**config.mk**
```make
export PLATFORM = ihp-sg13g2
export DESIGN_NAME = fetch_stage
export DESIGN_NICKNAME = d
export VERILOG_FILES = /design/src/rtl/fetch_stage.sv
export SDC_FILE = /design/constraint.sdc
export NUM_CORES = 1
export LEC_CHECK = 0
export ABC_AREA = 0
export ABC_CLOCK_PERIOD_IN_PS = 1900
export BUFFER_PORTS_ARGS = -buffer_cell sg13g2_buf_2
export CORE_MARGIN = 25
export CORE_UTILIZATION = 50
export CTS_BUF_LIST = sg13g2_buf_4
export CTS_CLUSTER_SIZE = 6
export DETAILED_ROUTE_END_ITERATION = 6
export PLACE_DENSITY = 0.87
export SLEW_MARGIN = 20
export SYNTH_ARGS = -nofsm -noshare
export SYNTH_HDL_FRONTEND = slang
export SYNTH_SLANG_ARGS = --single-unit
export TNS_END_PERCENT = 5
```
**constraint.sdc**
```tcl
create_clock -name clk -period 1.9 [get_ports clk]
set_clock_uncertainty 0.1 [all_clocks]
set_input_delay 0.475 -clock clk [delete_from_list [all_inputs] [get_ports clk]]
set_output_delay 0.475 -clock clk [all_outputs]
set_load 0.1 [all_outputs]
```
**src/rtl/fetch_stage.sv**
```systemverilog
`default_nettype none
// ============================================================================
// Module      : fetch_stage
// Description : Instruction fetch stage with a single outstanding request,
//               one-entry skid buffer and IF/ID output register.
//               Misaligned PCs produce an address-error entry instead of a
//               bus request.
// Revision    : 1.0 - initial release
// ----------------------------------------------------------------------------
// Ports
//   clk             sole clock, rising edge
//   reset           synchronous active-high reset
//   inst_req        fetch request valid
//   inst_addr       fetch address (always the current PC)
//   inst_addr_ok    request accepted this cycle
//   inst_data_ok    instruction data returned this cycle
//   inst_rdata      returned instruction word
//   redirect_valid  branch/jump/exception redirect
//   redirect_pc     redirect target
//   stall           decode cannot consume id_* this cycle
//   id_valid        IF/ID register holds an instruction
//   id_pc           PC of id_instr
//   id_instr        instruction word for the decoder
//   id_adel         id entry is an address-error fault
// ============================================================================
module fetch_stage #(
    parameter logic [31:0] RESET_PC = 32'hBFC0_0000
) (
    input  logic        clk,
    input  logic        reset,
    output logic        inst_req,
    output logic [31:0] inst_addr,
    input  logic        inst_addr_ok,
    input  logic        inst_data_ok,
    input  logic [31:0] inst_rdata,
    input  logic        redirect_valid,
    input  logic [31:0] redirect_pc,
    input  logic        stall,
    output logic        id_valid,
    output logic [31:0] id_pc,
    output logic [31:0] id_instr,
    output logic        id_adel
);

    typedef enum logic [2:0] {
        S_REQ     = 3'd0,
        S_WAIT    = 3'd1,
        S_SKID    = 3'd2,
        S_DISCARD = 3'd3,
        S_ERR     = 3'd4
    } state_t;

    state_t      state_q, state_d;
    logic [31:0] pc_q, pc_d;
    logic        id_valid_q, id_valid_d;
    logic [31:0] id_pc_q, id_pc_d;
    logic [31:0] id_instr_q, id_instr_d;
    logic        id_adel_q, id_adel_d;
    // The skid entry's PC is always pc_q: the PC only advances once the
    // skid word has moved into IF/ID, so only the word itself is stored.
    logic [31:0] skid_instr_q, skid_instr_d;

    logic        w_id_ready;
    logic        w_aligned;
    logic [31:0] w_pc_inc;

    assign w_id_ready = !id_valid_q || !stall;
    assign w_aligned  = (pc_q[1:0] == 2'b00);
    assign w_pc_inc   = pc_q + 32'd4;

    assign inst_addr  = pc_q;
    assign id_valid   = id_valid_q;
    assign id_pc      = id_pc_q;
    assign id_instr   = id_instr_q;
    assign id_adel    = id_adel_q;

    always_comb begin
        state_d      = state_q;
        pc_d         = pc_q;
        id_valid_d   = id_valid_q;
        id_pc_d      = id_pc_q;
        id_instr_d   = id_instr_q;
        id_adel_d    = id_adel_q;
        skid_instr_d = skid_instr_q;
        inst_req     = 1'b0;

        // A consumed entry drops out unless a load below replaces it.
        if (w_id_ready) begin
            id_valid_d = 1'b0;
        end

        case (state_q)
            S_REQ: begin
                if (w_aligned) begin
                    inst_req = 1'b1;
                    if (inst_addr_ok) begin
                        state_d = S_WAIT;
                    end
                end else if (w_id_ready) begin
                    id_valid_d = 1'b1;
                    id_pc_d    = pc_q;
                    id_instr_d = 32'h0;
                    id_adel_d  = 1'b1;
                    state_d    = S_ERR;
                end
            end
            S_WAIT: begin
                if (inst_data_ok) begin
                    if (w_id_ready) begin
                        id_valid_d = 1'b1;
                        id_pc_d    = pc_q;
                        id_instr_d = inst_rdata;
                        id_adel_d  = 1'b0;
                        pc_d       = w_pc_inc;
                        state_d    = S_REQ;
                    end else begin
                        skid_instr_d = inst_rdata;
                        state_d      = S_SKID;
                    end
                end
            end
            S_SKID: begin
                if (w_id_ready) begin
                    id_valid_d = 1'b1;
                    id_pc_d    = pc_q;
                    id_instr_d = skid_instr_q;
                    id_adel_d  = 1'b0;
                    pc_d       = w_pc_inc;
                    state_d    = S_REQ;
                end
            end
            S_DISCARD: begin
                if (inst_data_ok) begin
                    state_d = S_REQ;
                end
            end
            S_ERR: begin
                state_d = S_ERR;
            end
            default: begin
                state_d = S_REQ;
            end
        endcase

        // Redirect overrides everything above. If a request is still in
        // flight on the bus after this cycle, its data must be thrown away.
        if (redirect_valid) begin
            pc_d         = redirect_pc;
            id_valid_d   = 1'b0;
            skid_instr_d = 32'h0;
            case (state_q)
                S_REQ:     state_d = (inst_req && inst_addr_ok) ? S_DISCARD : S_REQ;
                S_WAIT:    state_d = inst_data_ok ? S_REQ : S_DISCARD;
                S_DISCARD: state_d = inst_data_ok ? S_REQ : S_DISCARD;
                default:   state_d = S_REQ;
            endcase
        end
    end

    always_ff @(posedge clk) begin
        if (reset) begin
            state_q      <= S_REQ;
            pc_q         <= RESET_PC;
            id_valid_q   <= 1'b0;
            id_pc_q      <= 32'h0;
            id_instr_q   <= 32'h0;
            id_adel_q    <= 1'b0;
            skid_instr_q <= 32'h0;
        end else begin
            state_q      <= state_d;
            pc_q         <= pc_d;
            id_valid_q   <= id_valid_d;
            id_pc_q      <= id_pc_d;
            id_instr_q   <= id_instr_d;
            id_adel_q    <= id_adel_d;
            skid_instr_q <= skid_instr_d;
        end
    end

endmodule
`default_nettype wire

```
==> results of run 1 <==
-- through the flow --
| step | total power [uW] | util [%] | std cells | area, um2 | setup slack, ns |
|---|---|---|---|---|---|
| final | 7200 | 65.6 | 1080 | 15200 | 0.165 |
| after global routing | 7470 | 65.6 | 1080 | 15200 | 0.0356 |
| after CTS | 7230 | 65.6 | 1080 | 15200 | 0.106 |
| after detailed placement | 5540 | 62.4 | 1026 | 14400 | 0.160 |
| after global placement | 5520 | 62.3 | 1024 | 14400 | 0.225 |
| after floorplan | 5170 | - | 829 | 12800 | 0.230 |
-- critical path, delay by kind of cell, from the launching register on --
kind | cells | cell delay [ns]
buffers and inverters | 2 | 0.29
and+or+nand+nor | 2 | 0.25
DFF | 1 | 0.21
-- report_power, final --
part / internal [uW] / switching, uW
clock network: 946 / 744
registers: 4010 / 94.7
logic: 338 / 1070
total: 5290 / 1910
-- registers in the layout, indices dropped and copies added, names as in the netlist --
name	count
id_instr	32
id_pc	32
inst_addr	32
skid_instr_q	32
state_q	3
id_adel	1
id_valid	1
-- layout by cell type (no fill, tap or decap), drive strengths merged --
master  netlist  final
nand3         4      4
nor3         44     44
mux2          2      2
a21o          2      2
a22oi         3      3
tiehi         1    133
nor2         48     48
a221oi       39     39
or2           4      4
a21oi        92     92
o21ai        22     22
xnor2        19     19
nand2       146    146
and4          3      3
nand4         8      8
or3           3      3
inv          19     24
and3          9      9
xor2          2      2
or4           1      1
nand2b        3      3
nor4         23     23
and2          1      1
dfrbpq      133    133
nor2b         2      2
nand3b        1      1
buf          63    309
-- routing by layer --
layer | wire length [um] | share of wire, % | global-route usage [%]
Metal4 | 1200 | 4.3 | 0.359
Metal2 | 15500 | 55 | 24.0
Metal5 | 22 | 0.078 | 0
Metal3 | 11300 | 40 | 12.9
-- kinds of logic after synthesis --
group / Yosys count / synth area share, %
AO/OA/AOI/OAI: 158 / 14.0
XOR/XNOR: 21 / 2.57
buffers and inverters: 82 / 6.41
flip-flops: 133 / 55.0
multiplexers: 2 / 0.307
other: 1 / 0.0613
AND/OR/NAND/NOR: 300 / 21.6
-- cell type report --
type | instances | area share [%]
sequential | 133 | 42.9
clock inverter | 5 | 0.179
tie | 133 | 6.35
timing repair buffer | 260 | 15.2
inverter | 19 | 0.681
clock buffer | 49 | 4.68
multi-input combinational | 481 | 30.0
-- path summary, 6_finish.rpt --
kind                                                 from                    endpoint  slack (ns)
worst max-delay path              state_q[0]$_SDFFE_PP0P_                    inst_req        0.17
worst min-delay path                       redirect_pc[0]   inst_addr[0]$_SDFFE_PP0P_        0.15
worst max register to register  inst_addr[4]$_SDFFE_PP0P_  inst_addr[31]$_SDFFE_PP1P_        0.22
worst min register to register      id_pc[5]$_SDFFE_PP0P_       id_pc[5]$_SDFFE_PP0P_        0.20
-- repair_timing --
| item | CTS | global route |
|---|---|---|
| gates resized for setup | 1 | 1 |
| hold buffers | 0 | 0 |
| hold endpoints to repair | 0 | 0 |
| setup endpoints to repair | 1 | 1 |
==> results.cfg, run 1 <==
[floorplan]
dieArea_um2 = 41600
initial_core_util_pct = 51.1
core_um2 = 23200
num_tap_cells = 0
die_h_um = 204
ios = 169
die_w_um = 204
rows = 40

[detailed_routing]
via_per_inst = 5.69
vias = 6147
wire_per_inst_um = 26.0
ant_nets = 0
drt-initial-drc-count = 450
drc_errors = 0
dr.pass1.iters = 5
routed_wirelength_um = 28100

[clocking]
cts_root_buf = buf_4
numClockSinks = 133
cts_tree = done
cts_inserted_buffers = 49
clock_latency_ns = 0.40
htreeDepth = 5
clk_path_buf_depth = 3
postCtsSetupBuffers = 0
clk_pin_slew_ns = 0.04

[finish]
drive_gt1_share_pct = 22.6
area_growth_pct = 28.4
insertedDiodeCount = 0
fillCellCount = 1182
multi_input_area_um2 = 4570
regArea_um2 = 6520
nets = 1147

[global_route]
grt_pass1_vias = 6256
overflow = 0
antenna_found_initial = 0
grt_use_total_pct = 8.99
grt_max_degree = 17
grt_pass1_wl_um = 43000

[timing]
finalCritPeriodShare_pct = 91.3
tns_ns = 0
grt_setup_unrepaired = false
hold_violations = 0
tightest_slew_ns = 0.341
finalCriticalPeriod_ns = 1.73
finalMaxSlewViolations = 0
setup_viol = 0
fmax_mhz = 576
relSlewSlack_pct = 86.4
drv_fanout = 1
timing.hold.ws_ns = 0.151

[worst_setup_path]
endpoint_kind = primary output
slowest_stage = dfrbpq_1
slowest_delay_ns = 0.21
critPathMaxFanout = 5
startpoint_type = flip-flop
critical_path_class = flip-flop to primary output
path_cells = buf_1, nor2_1, and2_1, buf_4
cp.arrival_ns = 1.16
required_ns = 1.32
reg2reg_depth = 7

[worst_hold_path]
worstHoldPathType = primary input to flip-flop
hold_depth = 3

[yosys]
netlist.area_leader.share_pct = 55.0
synth_seq_area_share_pct = 55.0
post_synth_num_cell_types = 34
ys_top_cells_by_area = dfrbpq_1 (55%), nand2_1 (8.9%), a21oi_1 (7.0%), a221oi_1 (4.8%), nor3_1 (3.4%)
synth_commonest_cells = nand2_1 (145), dfrbpq_1 (133), a21oi_1 (92)
synth_cells = 697
synth_top_area_cell = dfrbpq_1
syn-mean-instance-area_um2 = 17.0
synth_most_common_cell = nand2_1
ys.flop_type = dfrbpq_1
yosys_register_bits = 133
syn_area_um2 = 11800
yosys_warnings = 1

[placement]
dp_hpwl_um = 22100
port_buffers = 168
globalplace.congestion = 0.525

[pwr]
leakagePower_uw = 0.570
peakVddDrop_mv = 8.01
powerDensity_nw_per_um2 = 474

[outcome]
violations = fanout limit
status = complete, but fails checks

[run]
maxCapViolCount = 0
(Power assumes the default switching activity.)
==> run 2, diff against run 1 <==
--- a/config.mk
+++ b/config.mk
@@ -8,3 +8,3 @@
 export ABC_AREA = 0
-export ABC_CLOCK_PERIOD_IN_PS = 1900
+export ABC_CLOCK_PERIOD_IN_PS = 1500
 export BUFFER_PORTS_ARGS = -buffer_cell sg13g2_buf_2
@@ -15,3 +15,3 @@
 export DETAILED_ROUTE_END_ITERATION = 6
-export PLACE_DENSITY = 0.87
+export PLACE_DENSITY = 0.9
 export SLEW_MARGIN = 20
==> constraint.sdc (replaced) <==
create_clock -name clk -period 1.5 [get_ports clk]
set_clock_uncertainty 0.1 [all_clocks]
set_input_delay 0.375 -clock clk [delete_from_list [all_inputs] [get_ports clk]]
set_output_delay 0.375 -clock clk [all_outputs]
set_load 0.01 [all_outputs]
==> results.cfg, run 2 (synthesis gave the netlist of run 1 again) <==
[outcome]
status = complete, but fails checks
violations = fanout limit

[detailed_routing]
routed_wirelength_um = 28600
metal3_length_um = 11400
drc_errors = 0
drt-initial-drc-count = 472
via_per_inst = 5.60
wl_metal4_um = 1070
ant_nets = 0
wl_metal2_um = 16100
vias = 6224
dr.pass1.iters = 5
wire_per_inst_um = 25.8

[worst_setup_path]
cp.arrival_ns = 0.95
reg2reg_from = inst_addr[6]$_SDFFE_PP0P_
reg2reg_depth = 7
endpoint_kind = primary output
r2r_slack_ns = 0.08
crit_path_start = state_q[1]$_SDFFE_PP0P_
critical_path_class = flip-flop to primary output
r2r-end = inst_addr[20]$_SDFFE_PP0P_
required_ns = 1.02
startpoint_type = flip-flop
critPathMaxFanout = 6

[clocking]
hold_buffers = 0
clk_path_buf_depth = 3
cts_tree = done
htreeDepth = 5
clock_latency_ns = 0.39
clk_pin_slew_ns = 0.04
numClockSinks = 133
cts_root_buf = buf_4
cts_inserted_buffers = 49

[global_route]
grt_use_total_pct = 9.03
grt_pass1_wl_um = 43100
grt_max_degree = 17
antenna_found_initial = 0
grt_pass1_vias = 6239
overflow = 0

[timing]
relSlewSlack_pct = 88.9
fmax_mhz = 700
tightest_slew_ns = 0.278
setup_ws_ns = 0.0715
tns_ns = 0
drv_fanout = 1
finalCritPeriodShare_pct = 95.2
grt_setup_unrepaired = true
hold_violations = 0
setup_viol = 0
finalMaxSlewViolations = 0
finalCriticalPeriod_ns = 1.43

[finish]
nets = 1178
drive_gt1_share_pct = 24.6
post-route-util_pct = 67.1
area_growth_pct = 31.2
insertedDiodeCount = 0
regArea_um2 = 6520
fillCellCount = 1131
multi_input_area_um2 = 4570
layout_common_cells = buf_2 (193), nand2_1 (145), tiehi (133)
fin_cells = 1111
final_common_cell = buf_2

[floorplan]
die_w_um = 204
core_um2 = 23200
ios = 169
num_tap_cells = 0
initial_core_util_pct = 51.1
die_h_um = 204
dieArea_um2 = 41600
rows = 40

[worst_hold_path]
holdPathEnd = skid_instr_q[8]$_SDFFE_PP0P_
hold_depth = 3
worstHoldPathType = primary input to flip-flop
worstHoldStart = inst_rdata[8]

[placement]
port_buffers = 168
dp_hpwl_um = 22800
dp_cells = 1054
place_worst_setup_slack_ns = -0.0413
globalplace.congestion = 0.541

[pwr]
peakVddDrop_mv = 19.8
powerDensity_nw_per_um2 = 542
power_uw = 8420
leakagePower_uw = 0.563

[run]
maxCapViolCount = 0
[run 2: cell types whose count changed in the layout (fill, tap and decap cells not counted), sizes merged]
cell and change:
buf +31
[run 2: stage by stage]
stage / cell area, um2 / hold slack (ns)
2_1_floorplan: 12800 / 0.177
3_3_place_gp: 14700 / 0.181
3_5_place_dp: 14700 / 0.188
4_1_cts: 15500 / 0.0287
5_1_grt: 15500 / 0.0120
6_report: 15500 / 0.0543
[run 2: worst max-delay path by stage]
stage	end	slack, ns	cells past startpoint
6_report	inst_req	0.07	3
5_1_grt	inst_req	-0.01	3
4_1_cts	inst_req	0.004	3
3_5_place_dp	id_pc[12]$_SDFFE_PP0P_	-0.04	8
3_3_place_gp	inst_addr[17]$_SDFFE_PP0P_	-0.007	8
2_1_floorplan	inst_addr[19]$_SDFFE_PP0P_	0.15	7
[run 2: critical path: stages, from the launching register on]
cell	delay (ns)
dfrbpq_2	0.22
nor3_2	0.14
and2_1	0.13
buf_2	0.09
[run 2: metal layers]
| metal | track usage, % | part of all wire [%] | vias up |
|---|---|---|---|
| Metal3 | 13.1 | 40 | 173 |
| Metal2 | 24.1 | 56 | 2820 |
| Metal5 | 0 | 0.12 | - |
| Metal4 | 0.190 | 3.7 | 6 |
| Metal1 | - | - | 3225 |
[run 2: final cells by class]
| cell class | count | share of cell area, % |
|---|---|---|
| sequential | 133 | 42.0 |
| multi-input combinational | 481 | 29.4 |
| timing repair buffer | 291 | 17.0 |
| tie | 133 | 6.21 |
| clock buffer | 49 | 4.58 |
| inverter | 19 | 0.666 |
| clock inverter | 5 | 0.175 |
[run 2: where the power goes]
| group | internal [uW] | switching, uW | total (uW) |
|---|---|---|---|
| clock | 1200 | 951 | 2150 |
| sequential | 5080 | 97.0 | 5180 |
| combinational | 462 | 624 | 1090 |
[run 2: repair_timing]
action / 4_1_cts / 5_1_grt
setup buffers: 1 / 2
pin swaps: 1 / 2
resized for setup: 1 / 8
setup endpoints to repair: 1 / 31
